==> config.mk <==
export PLATFORM = asap7
export DESIGN_NAME = dmem_arbiter_flat
export DESIGN_NICKNAME = d
export VERILOG_FILES = /design/src/rtl/dmem_arbiter_if.sv /design/src/rtl/dmem_arbiter.sv /design/src/flat_wrapper.sv
export SDC_FILE = /design/constraint.sdc
export NUM_CORES = 1
export LEC_CHECK = 0
export BUFFER_PORTS_ARGS = -buffer_cell BUFx2_ASAP7_75t_R
export CORE_MARGIN = 1
export CORE_UTILIZATION = 34
export CORNER = TC
export CTS_CLUSTER_SIZE = 10
export DETAILED_ROUTE_END_ITERATION = 8
export GPL_TIMING_DRIVEN = 0
export HOLD_SLACK_MARGIN = 10.0
export PLACE_DENSITY = 0.88
export SYNTH_ARGS = -nofsm -noshare
export SYNTH_HDL_FRONTEND = slang
export SYNTH_SLANG_ARGS = --single-unit
export TNS_END_PERCENT = 20
==> constraint.sdc <==
# times in ps, capacitances in fF
create_clock -name clk -period 630 [get_ports clk]
set_clock_uncertainty 10 [all_clocks]
set_input_delay 63 -clock clk [delete_from_list [all_inputs] [get_ports clk]]
set_output_delay 63 -clock clk [all_outputs]
set_load 5 [all_outputs]
==> src/rtl/dmem_arbiter_if.sv <==
`default_nettype none
// +--------------------------------------------------------------------+
// | dmem_arbiter_if : port A, port B and memory-side signal bundle     |
// | Rev 1.0 - initial release                                          |
// +--------------------------------------------------------------------+
interface dmem_arbiter_if #(
    parameter int AW = 30
);
    logic          a_req;
    logic          a_lock;
    logic          a_we;
    logic [3:0]    a_be;
    logic [AW-1:0] a_addr;
    logic [31:0]   a_wd;
    logic          a_gnt;
    logic          a_rvalid;
    logic [31:0]   a_rd;

    logic          b_req;
    logic          b_lock;
    logic          b_we;
    logic [3:0]    b_be;
    logic [AW-1:0] b_addr;
    logic [31:0]   b_wd;
    logic          b_gnt;
    logic          b_rvalid;
    logic [31:0]   b_rd;

    logic          mem_we;
    logic [3:0]    mem_be;
    logic [AW-1:0] mem_addr;
    logic [31:0]   mem_wd;
    logic [31:0]   mem_rd;

    modport slave (
        input  a_req, a_lock, a_we, a_be, a_addr, a_wd,
        input  b_req, b_lock, b_we, b_be, b_addr, b_wd,
        input  mem_rd,
        output a_gnt, a_rvalid, a_rd,
        output b_gnt, b_rvalid, b_rd,
        output mem_we, mem_be, mem_addr, mem_wd
    );

    modport master (
        output a_req, a_lock, a_we, a_be, a_addr, a_wd,
        output b_req, b_lock, b_we, b_be, b_addr, b_wd,
        output mem_rd,
        input  a_gnt, a_rvalid, a_rd,
        input  b_gnt, b_rvalid, b_rd,
        input  mem_we, mem_be, mem_addr, mem_wd
    );
endinterface
`default_nettype wire

==> src/rtl/dmem_arbiter.sv <==
`default_nettype none
// +--------------------------------------------------------------------+
// | dmem_arbiter : round-robin CPU/DMA arbiter for the data memory     |
// | with bus lock and lock watchdog; DMEM_ARB_STATS_EN adds counters.  |
// | Rev 1.0 - initial release                                          |
// +--------------------------------------------------------------------+
module dmem_arbiter #(
    parameter int AW       = 30,
    parameter int MAX_LOCK = 16
`ifdef DMEM_ARB_STATS_EN
   ,parameter int CW       = 16
`endif
) (
    input  wire           clk,
    input  wire           rst_n,
    dmem_arbiter_if.slave bus
`ifdef DMEM_ARB_STATS_EN
   ,input  wire           stats_clr,
    output logic [CW-1:0] a_gcnt,
    output logic [CW-1:0] b_gcnt,
    output logic [CW-1:0] cont_cnt
`endif
);

    localparam logic [1:0] c_st_idle   = 2'd0;
    localparam logic [1:0] c_st_lock_a = 2'd1;
    localparam logic [1:0] c_st_lock_b = 2'd2;
    localparam logic [8:0] c_max_lock  = 9'(MAX_LOCK);

    logic [1:0]    r_state;
    logic          r_last;      // 1: port B was granted last
    logic [7:0]    r_lcnt;
    logic          r_rpend;
    logic          r_rsel;

    logic          w_a_elig;
    logic          w_b_elig;
    logic          w_a_gnt;
    logic          w_b_gnt;
    logic          w_gnt;
    logic          w_g_lock;
    logic          w_g_we;
    logic [AW-1:0] w_addr;
    logic [8:0]    w_lcnt_inc;

    always_comb begin
        w_a_elig   = rst_n && bus.a_req && (r_state != c_st_lock_b);
        w_b_elig   = rst_n && bus.b_req && (r_state != c_st_lock_a);
        w_a_gnt    = w_a_elig && (!w_b_elig || r_last);
        w_b_gnt    = w_b_elig && !w_a_gnt;
        w_gnt      = w_a_gnt || w_b_gnt;
        w_g_lock   = w_b_gnt ? bus.b_lock : bus.a_lock;
        w_g_we     = w_b_gnt ? bus.b_we   : bus.a_we;
        w_addr     = w_b_gnt ? bus.b_addr : bus.a_addr;
        w_lcnt_inc = {1'b0, r_lcnt} + 9'd1;
    end

    // Idle cycles leave port A's fields on the memory bus with WE low.
    assign bus.a_gnt    = w_a_gnt;
    assign bus.b_gnt    = w_b_gnt;
    assign bus.mem_we   = w_gnt && w_g_we;
    assign bus.mem_be   = w_b_gnt ? bus.b_be : bus.a_be;
    assign bus.mem_addr = w_addr;
    assign bus.mem_wd   = w_b_gnt ? bus.b_wd : bus.a_wd;

    // Gating with rst_n drops a response already in flight when reset hits.
    assign bus.a_rvalid = rst_n && r_rpend && !r_rsel;
    assign bus.b_rvalid = rst_n && r_rpend &&  r_rsel;
    assign bus.a_rd     = bus.mem_rd;
    assign bus.b_rd     = bus.mem_rd;

    always_ff @(posedge clk) begin
        if (!rst_n) begin
            r_state <= c_st_idle;
            r_last  <= 1'b1;
            r_lcnt  <= 8'd0;
            r_rpend <= 1'b0;
            r_rsel  <= 1'b0;
        end else begin
            r_rpend <= w_gnt && !w_g_we;
            r_rsel  <= w_b_gnt;
            if (w_gnt) begin
                r_last <= w_b_gnt;
                if (w_g_lock && (w_lcnt_inc < c_max_lock)) begin
                    r_state <= w_b_gnt ? c_st_lock_b : c_st_lock_a;
                    r_lcnt  <= w_lcnt_inc[7:0];
                end else begin
                    // Plain unlocked access or watchdog expiry both free the bus.
                    r_state <= c_st_idle;
                    r_lcnt  <= 8'd0;
                end
            end
        end
    end

`ifdef DMEM_ARB_STATS_EN
    localparam logic [CW-1:0] c_cnt_max = '1;

    logic [CW-1:0] r_a_gcnt;
    logic [CW-1:0] r_b_gcnt;
    logic [CW-1:0] r_cont_cnt;

    always_ff @(posedge clk) begin
        if (!rst_n || stats_clr) begin
            r_a_gcnt   <= '0;
            r_b_gcnt   <= '0;
            r_cont_cnt <= '0;
        end else begin
            if (w_a_gnt && (r_a_gcnt != c_cnt_max))
                r_a_gcnt <= r_a_gcnt + CW'(1);
            if (w_b_gnt && (r_b_gcnt != c_cnt_max))
                r_b_gcnt <= r_b_gcnt + CW'(1);
            if (bus.a_req && bus.b_req && (r_cont_cnt != c_cnt_max))
                r_cont_cnt <= r_cont_cnt + CW'(1);
        end
    end

    assign a_gcnt   = r_a_gcnt;
    assign b_gcnt   = r_b_gcnt;
    assign cont_cnt = r_cont_cnt;
`endif

endmodule
`default_nettype wire

==> src/flat_wrapper.sv <==
// flat-port wrapper written by rule: the top's interface ports become plain ports
module dmem_arbiter_flat 
#(
    parameter int AW       = 30,
    parameter int MAX_LOCK = 16

)
  (clk, rst_n, bus_a_req, bus_a_lock, bus_a_we, bus_a_be, bus_a_addr, bus_a_wd, bus_b_req, bus_b_lock, bus_b_we, bus_b_be, bus_b_addr, bus_b_wd, bus_mem_rd, bus_a_gnt, bus_a_rvalid, bus_a_rd, bus_b_gnt, bus_b_rvalid, bus_b_rd, bus_mem_we, bus_mem_be, bus_mem_addr, bus_mem_wd);
  dmem_arbiter_if #(.AW(AW)) bus_i ();
  input  wire clk;
  input  wire rst_n;
  input wire logic [$bits(bus_i.a_req)-1:0] bus_a_req;
  input wire logic [$bits(bus_i.a_lock)-1:0] bus_a_lock;
  input wire logic [$bits(bus_i.a_we)-1:0] bus_a_we;
  input wire logic [$bits(bus_i.a_be)-1:0] bus_a_be;
  input wire logic [$bits(bus_i.a_addr)-1:0] bus_a_addr;
  input wire logic [$bits(bus_i.a_wd)-1:0] bus_a_wd;
  input wire logic [$bits(bus_i.b_req)-1:0] bus_b_req;
  input wire logic [$bits(bus_i.b_lock)-1:0] bus_b_lock;
  input wire logic [$bits(bus_i.b_we)-1:0] bus_b_we;
  input wire logic [$bits(bus_i.b_be)-1:0] bus_b_be;
  input wire logic [$bits(bus_i.b_addr)-1:0] bus_b_addr;
  input wire logic [$bits(bus_i.b_wd)-1:0] bus_b_wd;
  input wire logic [$bits(bus_i.mem_rd)-1:0] bus_mem_rd;
  output wire logic [$bits(bus_i.a_gnt)-1:0] bus_a_gnt;
  output wire logic [$bits(bus_i.a_rvalid)-1:0] bus_a_rvalid;
  output wire logic [$bits(bus_i.a_rd)-1:0] bus_a_rd;
  output wire logic [$bits(bus_i.b_gnt)-1:0] bus_b_gnt;
  output wire logic [$bits(bus_i.b_rvalid)-1:0] bus_b_rvalid;
  output wire logic [$bits(bus_i.b_rd)-1:0] bus_b_rd;
  output wire logic [$bits(bus_i.mem_we)-1:0] bus_mem_we;
  output wire logic [$bits(bus_i.mem_be)-1:0] bus_mem_be;
  output wire logic [$bits(bus_i.mem_addr)-1:0] bus_mem_addr;
  output wire logic [$bits(bus_i.mem_wd)-1:0] bus_mem_wd;
  assign bus_i.a_req = bus_a_req;
  assign bus_i.a_lock = bus_a_lock;
  assign bus_i.a_we = bus_a_we;
  assign bus_i.a_be = bus_a_be;
  assign bus_i.a_addr = bus_a_addr;
  assign bus_i.a_wd = bus_a_wd;
  assign bus_i.b_req = bus_b_req;
  assign bus_i.b_lock = bus_b_lock;
  assign bus_i.b_we = bus_b_we;
  assign bus_i.b_be = bus_b_be;
  assign bus_i.b_addr = bus_b_addr;
  assign bus_i.b_wd = bus_b_wd;
  assign bus_i.mem_rd = bus_mem_rd;
  assign bus_a_gnt = bus_i.a_gnt;
  assign bus_a_rvalid = bus_i.a_rvalid;
  assign bus_a_rd = bus_i.a_rd;
  assign bus_b_gnt = bus_i.b_gnt;
  assign bus_b_rvalid = bus_i.b_rvalid;
  assign bus_b_rd = bus_i.b_rd;
  assign bus_mem_we = bus_i.mem_we;
  assign bus_mem_be = bus_i.mem_be;
  assign bus_mem_addr = bus_i.mem_addr;
  assign bus_mem_wd = bus_i.mem_wd;
  dmem_arbiter #(.AW(AW), .MAX_LOCK(MAX_LOCK)) u_core (.clk(clk), .rst_n(rst_n), .bus(bus_i));
endmodule
==> impl_metrics.tcl, run 1 <==
set metrics [dict create \
    syn_area_per_cell_um2 0.0924 \
    hold_viol_final 0 \
    cp.arrival_ps 340 \
    hold_depth 3 \
    synth_cell_types 21 \
    timing.final.crit_period_ps 413 \
    yosysWarningCount 1 \
    die_h_um 10.6 \
    rows 31 \
    num_vias 3539 \
    synth_area_leaders "AND2x2 (25%), AO21x1 (24%), BUFx2 (22%)" \
    r2r_slack_ps 345 \
    cts_root_buffer "BUFx2" \
    drive_gt1_frac 0.808 \
    power_leakage_nw 44.9 \
    yosysTopAreaCell "AND2x2" \
    max_freq_ghz 2.42 \
    crit_type "flop to primary output" \
    dieArea_um2 113 \
    outcome "complete, no violations" \
    area_growth_pct 87.5 \
    cts_tree "built" \
    rsz0062_at_grt "no" \
    die_w_um 10.6 \
    r2r_end "u_core.r_lcnt[0]$_SDFFE_PN0P_" \
    cts_hold_buf 0 \
    dp_slack_ps 244 \
    drv_slew 0 \
    drc 0 \
    setup_viol 0 \
    synth_top_area_frac 0.253 \
    start_util 0.351 \
    synth_cells 273 \
    cts.path.max_buffers 2 \
    final_util 0.658 \
    wirelength_mm 1.16 \
    wl_per_cell_um 1.88 \
    post-cts-setup-buffers 0 \
    clk_pin_slew_worst_paths_ps 20 \
    max_slew_margin 0.823 \
    num_io_pins 307 \
    grt_max_degree 11 \
    nNetsFinal 724 \
    numCtsBuffers 3 \
    overflow 0 \
    yosysMostFrequentCell "BUFx2" \
    min_path_type "input pin to flop" \
    grt_pass1_vias 3662 \
    postRouteAntennaNets 0 \
    worst_pin_slew_ps 56.8 \
    netlist_area_um2 25.2 \
    setup_ws_ps 217 \
    reg2reg_depth 7 \
    ys_ff_latch 9 \
    insertedDiodeCount 0 \
    async_flop_share 0 \
    first_pass_iters 4 \
    nFillCells 414 \
    regArea_um2 2.62 \
    fin_setup_tns_ps 0 \
    h-tree-depth 1 \
    detail_route.vias_per_cell 5.77 \
    syn_nets 445 \
    hp-start "bus_b_we" \
    multiInputGateArea_um2 16.1 \
    crit_path_max_fanout 10 \
    yosysSeqAreaShare 0.104 \
    gr-usage-all-layers 0.118 \
    fp.coreArea_um2 71.9 \
    whs_ps 45.0 \
    critPathRequiredTime_ps 557 \
    clock_sinks 9 \
    drt-initial-drc-count 42 \
    dpl.hpwl_mm 1.06 \
    critPathCaptureType "primary output" \
    synthFlopType "DFFHQNx1" \
    port-buffer-count 274 \
    total_power_uw 136 \
    m2_length_um 303 \
    insertion_delay_ps 40 \
    r2r_start "u_core.r_state[1]$_SDFFE_PN0P_" \
    post-route-period-util 0.656 \
    ir_drop_mv 0.580 \
    gp_congestion 0.626 \
    cts_resized 0 \
    whs_endpoint "u_core.r_rpend$_SDFF_PN0_" \
    cp-start-kind "flop" \
    cellPowerDensity_nw_per_um2 2880 \
    grt_pass1_wl_mm 1.71 \
    maxCapViolations 0 \
    synth_common_cells "BUFx2 (77), AND2x2 (73), AO21x1 (68)" \
    routed-wl-m4_um 251 \
    wl_m3_um 463 \
]
## flip-flops by register name, summed over array words and instances (netlist names)
signal / count
u_core.r_rsel: 1
u_core.r_lcnt: 4
u_core.r_last: 1
u_core.r_state: 2
u_core.r_rpend: 1
## cell usage in the layout (no fill, tap or decap), types with 3 or more instances in the layout
master      n
BUFx2     355
AO21x1     68
OA21x2      4
AND2x2     73
INVx1       8
DFFHQNx1    9
OAI21x1     5
OA211x2     4
AO221x1     3
AND3x1      6
## worst max-delay path, cell delays in order (launching register included)
cell and delay [ps]:
DFFHQNx1 72, INVx2 20, OA31x2 29, OAI21x1 32, INVx2 25, BUFx6f 27
BUFx6f 22, AND2x2 20, AO21x1 21, BUFx2 27
## area by class of cell
cell class | instances | share of cell area
buffer | 80 | 0.127
clock buffer | 4 | 0.00617
inverter | 10 | 0.00986
multi-input combinational | 174 | 0.341
sequential | 9 | 0.0555
tap | 62 | 0.0382
timing repair buffer | 274 | 0.422
## cell families (layout without fill, tap and decap cells)
kind of cell,Yosys count,count (layout),synth area share
fa+ha+maj,1,1,0.00520
buf+inv,90,368,0.256
simple gates,86,86,0.302
compound gates,87,87,0.333
flops,9,9,0.104
## where the power goes
| group | internal [mW] | switching [mW] |
|---|---|---|
| combinational | 0.0482 | 0.0558 |
| sequential | 0.0180 | 0.00107 |
| clock | 0.00642 | 0.00655 |
| total | 0.0727 | 0.0634 |
## through the flow
| stage | cells | instance area [um2] |
|---|---|---|
| 2_1_floorplan | 273 | 25.2 |
| 3_3_place_gp | 609 | 47.0 |
| 3_5_place_dp | 609 | 47.0 |
| 4_1_cts | 613 | 47.3 |
| 5_1_grt | 613 | 47.3 |
| 6_report | 613 | 47.3 |
## metal layers
metal	track usage	share of wire
M4	0.0998	0.22
M6	0	0
M5	0.0657	0.12
M3	0.227	0.40
M2	0.190	0.26
M7	0	0
## worst max path at each step
stage | start | end | slack [ps] | cells past startpoint
final | u_core.r_state[1]$_SDFFE_PN0P_ | bus_mem_addr[12] | 217 | 9
after CTS | u_core.r_state[1]$_SDFFE_PN0P_ | bus_mem_addr[13] | 213 | 9
after global routing | u_core.r_state[1]$_SDFFE_PN0P_ | bus_mem_addr[13] | 202 | 9
after floorplan | u_core.r_state[1]$_SDFFE_PN0P_ | bus_mem_addr[10] | 300 | 8
after detailed placement | bus_a_req | bus_mem_addr[13] | 244 | 10
after global placement | bus_a_req | bus_mem_addr[18] | 246 | 10
(Power assumes the default switching activity.)
==> inputs of run 2 (changes only) <==
--- a/config.mk
+++ b/config.mk
@@ -7,13 +7,13 @@
 export LEC_CHECK = 0
 export BUFFER_PORTS_ARGS = -buffer_cell BUFx2_ASAP7_75t_R
 export CORE_MARGIN = 1
-export CORE_UTILIZATION = 34
+export CORE_UTILIZATION = 29
 export CORNER = TC
 export CTS_CLUSTER_SIZE = 10
 export DETAILED_ROUTE_END_ITERATION = 8
 export GPL_TIMING_DRIVEN = 0
 export HOLD_SLACK_MARGIN = 10.0
-export PLACE_DENSITY = 0.88
+export PLACE_DENSITY = 0.8
 export SYNTH_ARGS = -nofsm -noshare
 export SYNTH_HDL_FRONTEND = slang
 export SYNTH_SLANG_ARGS = --single-unit
==> constraint.sdc (replaced) <==
# times in ps, capacitances in fF
create_clock -name clk -period 380 [get_ports clk]
set_clock_uncertainty 10 [all_clocks]
set_input_delay 38 -clock clk [delete_from_list [all_inputs] [get_ports clk]]
set_output_delay 38 -clock clk [all_outputs]
set_load 5 [all_outputs]
==> impl_metrics.tcl, run 2 (synthesis results as in run 1) <==
set metrics [dict create \
    outcome "complete, no violations" \
    critPathRequiredTime_ps 332 \
    nNetsFinal 726 \
    cellPowerDensity_nw_per_um2 4720 \
    detail_route.vias_per_cell 5.57 \
    clk_pin_slew_worst_paths_ps 19 \
    numCtsBuffers 3 \
    timing.final.crit_period_ps 363 \
    crit_type "flop to primary output" \
    layout_commonest_cell "BUFx2" \
    final_util 0.559 \
    dpl.hpwl_mm 1.01 \
    gp_congestion 0.604 \
    combPwrFrac 0.768 \
    hold_viol_final 0 \
    grt_pass1_wl_mm 1.65 \
    routed-wl-m4_um 237 \
    m2_length_um 291 \
    fin_setup_tns_ps 0 \
    fp.coreArea_um2 85.3 \
    largest_register_ffs 4 \
    crit_path_max_fanout 10 \
    cts_root_buffer "BUFx2" \
    rows 34 \
    drv_slew 0 \
    insertedDiodeCount 0 \
    die_w_um 11.3 \
    top_register "u_core.r_lcnt" \
    max_freq_ghz 2.75 \
    num_io_pins 307 \
    grt_max_degree 11 \
    clock_sinks 9 \
    setup_viol 0 \
    power_leakage_nw 45.2 \
    cp.arrival_ps 315 \
    postRouteAntennaNets 0 \
    wl_m3_um 444 \
    critPathCaptureType "primary output" \
    area_growth_pct 88.9 \
    dp.cells 615 \
    drive_gt1_frac 0.808 \
    fin_cells 621 \
    ir_drop_mv 1.21 \
    clkPwrFrac 0.091 \
    cts_tree "built" \
    grt_pass1_vias 3726 \
    total_power_uw 225 \
    insertion_delay_ps 39 \
    maxCapViolations 0 \
    wirelength_mm 1.10 \
    cts_hold_buf 0 \
    drc 0 \
    biggestRegsByFlops "u_core.r_lcnt x4, u_core.r_state x2" \
    drt-initial-drc-count 27 \
    final_cell_mix "BUFx2 (355), AND2x2 (73), AO21x1 (68)" \
    power.share.sequential 0.141 \
    die_h_um 11.3 \
    overflow 0 \
    port-buffer-count 274 \
    first_pass_iters 4 \
    p_int_uw 121 \
    rsz0062_at_grt "no" \
    setup_ws_ps 16.6 \
    dieArea_um2 128 \
    worst_pin_slew_ps 56.7 \
    p_sw_uw 104 \
    dp_slack_ps 29.9 \
    start_util 0.296 \
    cp-start-kind "flop" \
    min_path_type "input pin to flop" \
    gr-usage-all-layers 0.0989 \
    num_vias 3459 \
    swShare 0.462 \
    max_slew_margin 0.823 \
    post-route-period-util 0.956 \
    h-tree-depth 1 \
    wl_per_cell_um 1.77 \
    cts.path.max_buffers 2 \
]
-- run 2: repair_timing --
item | 4_1_cts | 5_1_grt
setup endpoints to repair | 53 | 0
resized for setup | 0 | 0
setup buffers | 2 | 0
-- run 2: final timing paths --
kind	from	endpoint	slack [ps]	cells past startpoint
worst max register to register	u_core.r_lcnt[0]$_SDFFE_PN0P_	u_core.r_lcnt[2]$_SDFFE_PN0P_	110	5
worst min register to register	u_core.r_lcnt[3]$_SDFFE_PN0P_	u_core.r_lcnt[3]$_SDFFE_PN0P_	60	2
worst min-delay path	bus_b_we	u_core.r_rpend$_SDFF_PN0_	21	3
worst max-delay path	u_core.r_last$_SDFFE_PN1P_	bus_mem_addr[18]	17	8
-- run 2: routing by layer --
metal | GRT usage | vias up | part of all wire
M7 | 0 | - | 0
M6 | 0 | 0 | 0
M5 | 0.0550 | 0 | 0.12
M4 | 0.0832 | 155 | 0.22
M3 | 0.192 | 385 | 0.40
M2 | 0.160 | 1518 | 0.26
M1 | - | 1401 | -
-- run 2: critical path: stages, from the launching register on --
cell and delay (ps):
DFFHQNx1 72, OA31x2 35, OAI21x1 25, INVx2 22, BUFx6f 27, BUFx6f 22, AND2x2 20, AO21x1 21
BUFx2 27
-- run 2: layout make-up --
type	instances	area (um2)
Buffer	80	5.99
Clock buffer	4	0.292
Fill cell	498	37.6
Inverter	10	0.467
Multi-Input combinational cell	174	16.1
Sequential cell	9	2.62
Tap cell	68	1.98
Timing Repair Buffer	276	20.1
-- run 2: power by group through the flow --
| stage | sequential (mW) | combinational (mW) | clock, mW |
|---|---|---|---|
| 4_1_cts | 0.0316 | 0.174 | 0.0208 |
| 6_report | 0.0317 | 0.173 | 0.0205 |
| 3_3_place_gp | 0.0327 | 0.172 | 0 |
| 2_1_floorplan | 0.0325 | 0.109 | 0 |
| 5_1_grt | 0.0317 | 0.179 | 0.0218 |
| 3_5_place_dp | 0.0327 | 0.173 | 0 |
-- run 2: per-stage QoR --
stage	cell area, um2	hold WS [ps]
6_report	47.6	21.1
5_1_grt	47.6	21.8
4_1_cts	47.6	21.3
3_5_place_dp	47.2	59.0
3_3_place_gp	47.2	57.3
2_1_floorplan	25.2	49.7
==> inputs of run 3 (changes only) <==
--- a/config.mk
+++ b/config.mk
@@ -5,6 +5,7 @@
 export SDC_FILE = /design/constraint.sdc
 export NUM_CORES = 1
 export LEC_CHECK = 0
+export ABC_AREA = 1
 export BUFFER_PORTS_ARGS = -buffer_cell BUFx2_ASAP7_75t_R
 export CORE_MARGIN = 1
 export CORE_UTILIZATION = 29
@@ -13,7 +14,7 @@
 export DETAILED_ROUTE_END_ITERATION = 8
 export GPL_TIMING_DRIVEN = 0
 export HOLD_SLACK_MARGIN = 10.0
-export PLACE_DENSITY = 0.8
+export PLACE_DENSITY = 0.79
 export SYNTH_ARGS = -nofsm -noshare
 export SYNTH_HDL_FRONTEND = slang
 export SYNTH_SLANG_ARGS = --single-unit
==> impl_metrics.tcl, run 3 <==
set metrics [dict create \
    synth_common_cells "AND2x2 (67), AO21x1 (67), BUFx2 (67)" \
    fp.coreArea_um2 86.3 \
    post-route-period-util 0.947 \
    synth_comb_area_leader "simple AND/OR/NAND/NOR gates" \
    synth_cell_types 18 \
    synthAdderAreaFrac 0 \
    drt-initial-drc-count 37 \
    fin_cells 627 \
    nNetsFinal 732 \
    cp.arrival_ps 312 \
    hold_viol_final 0 \
    numCtsBuffers 3 \
    drive_gt1_frac 0.782 \
    max_slew_margin 0.846 \
    maxCapViolations 0 \
    crit_type "flop to primary output" \
    yosysWarningCount 1 \
    ir_drop_mv 1.33 \
    fin_setup_tns_ps 0 \
    start_util 0.300 \
    async_flop_share 0 \
    critPathRequiredTime_ps 332 \
    rows 34 \
    critPathCaptureType "primary output" \
    die_h_um 11.4 \
    synth_simple_gate_area_share 0.318 \
    postRouteAntennaNets 0 \
    cts_resized 0 \
    ys_ff_latch 9 \
    syn_nets 452 \
    layout_commonest_cell "BUFx2" \
    insertion_delay_ps 39 \
    timing.critical_path.buf_inv 4 \
    drv_slew 0 \
    dp.cells 621 \
    biggestRegsByFlops "u_core.r_lcnt x4, u_core.r_state x2" \
    grt_max_degree 11 \
    wl_per_cell_um 1.80 \
    syn_area_per_cell_um2 0.0923 \
    crit_path_max_fanout 10 \
    outcome "complete, no violations" \
    max_freq_ghz 2.78 \
    worstPathCellList "NAND2x1 > NAND2x2 > INVx2 > OAI21x1 > BUFx3 > BUFx6f > AO21x1 > BUFx2" \
    grt_pass1_wl_mm 1.74 \
    whs_ps 14.1 \
    wirelength_mm 1.13 \
    min_path_type "input pin to flop" \
    cts.path.max_buffers 2 \
    drc 0 \
    detail_route.vias_per_cell 5.48 \
    slowest_delay_ps 69 \
    worst_pin_slew_ps 49.4 \
    h-tree-depth 1 \
    synth_top_area_frac 0.227 \
    synthXorXnorAreaFrac 0.00620 \
    timing.final.crit_period_ps 360 \
    yosysTopAreaCell "AND2x2" \
    area_growth_pct 86.6 \
    first_pass_iters 2 \
    rsz0062_at_grt "no" \
    netlist_area_um2 25.9 \
    grt_pass1_vias 3555 \
    insertedDiodeCount 0 \
    gp_congestion 0.563 \
    synthFlopType "DFFHQNx1" \
    port-buffer-count 273 \
    r2r_slack_ps 123 \
    dieArea_um2 131 \
    num_vias 3437 \
    cellPowerDensity_nw_per_um2 4690 \
    final_util 0.559 \
    clock_sinks 9 \
    cts_root_buffer "BUFx2" \
    num_io_pins 307 \
    setup_viol 0 \
    final_cell_mix "BUFx2 (345), AND2x2 (67), AO21x1 (67)" \
    gr-usage-all-layers 0.100 \
    cp-start-kind "flop" \
    cts_tree "built" \
    critPathTopFamily "buffers and inverters" \
    synth_cells 280 \
    synth_area_leaders "AND2x2 (23%), AO21x1 (23%), BUFx2 (19%)" \
    largest_register_ffs 4 \
    clk_pin_slew_worst_paths_ps 18 \
    power_leakage_nw 45.7 \
    top_register "u_core.r_lcnt" \
    synth_compound_area_frac 0.301 \
    critPathSlowestCell "DFFHQNx1" \
    overflow 0 \
    die_w_um 11.4 \
    yosysSeqAreaShare 0.102 \
    dpl.hpwl_mm 1.04 \
]
-- run 3: what timing repair did --
item / in CTS / in global routing
setup endpoints to repair: 0 / 1
hold endpoints to repair: 1 / 0
setup buffers: 0 / 1
hold buffers: 1 / 0
-- run 3: worst reg2reg max path: stages, from the launching register on --
cell and delay, ps:
DFFHQNx1 69, NAND2x1 30, NAND2x2 22, AOI21x1 20
BUFx6f 23, BUFx6f 24, OAI21x1 17, OAI21x1 22
NOR2x1 15
-- run 3: path summary, 6_finish.rpt --
check / start / end / cells past startpoint
max: u_core.r_state[1]$_SDFFE_PN0P_ / bus_mem_wd[23] / 8
max reg2reg: u_core.r_state[1]$_SDFFE_PN0P_ / u_core.r_lcnt[2]$_SDFFE_PN0P_ / 8
min reg2reg: u_core.r_last$_SDFFE_PN1P_ / u_core.r_last$_SDFFE_PN1P_ / 1
min: bus_b_we / u_core.r_rpend$_SDFF_PN0_ / 4
-- run 3: area by class of cell --
cell class / instances / area (um2)
buffer: 80 / 6.43
inverter: 14 / 0.642
clock buffer: 4 / 0.292
tap: 68 / 1.98
fill: 490 / 38.0
timing repair buffer: 275 / 20.1
sequential: 9 / 2.62
multi-input combinational: 177 / 16.2
-- run 3: layer usage --
| metal | up-vias | wire length [um] | global-route usage |
|---|---|---|---|
| M3 | 366 | 446 | 0.178 |
| M4 | 174 | 152 | 0.0487 |
| M7 | - | 0 | 0 |
| M6 | 0 | 0 | 0 |
| M5 | 0 | 161 | 0.0756 |
| M1 | 1389 | - | - |
| M2 | 1508 | 367 | 0.196 |
-- run 3: power breakdown --
part / internal [mW] / switching, mW / total [mW] / leakage [nW]
logic: 0.0809 / 0.0941 / 0.175 / 43.5
clock network: 0.0106 / 0.00978 / 0.0204 / 0.273
registers: 0.0299 / 0.000996 / 0.0309 / 2.00
total: 0.121 / 0.105 / 0.226 / 45.7
-- run 3: per-stage QoR --
stage	instance area (um2)	power (mW)	setup slack, ps
2_1_floorplan	25.9	0.144	95.8
3_3_place_gp	47.7	0.206	55.9
3_5_place_dp	47.7	0.207	56.0
4_1_cts	48.1	0.227	10.4
5_1_grt	48.2	0.234	8.24
6_report	48.2	0.226	20.2
-- run 3: cells by family after synthesis --
logic type	Yosys count
buffers and inverters	94
AND/OR/NAND/NOR	92
AO/OA/AOI/OAI	84
flip-flops	9
XOR/XNOR	1
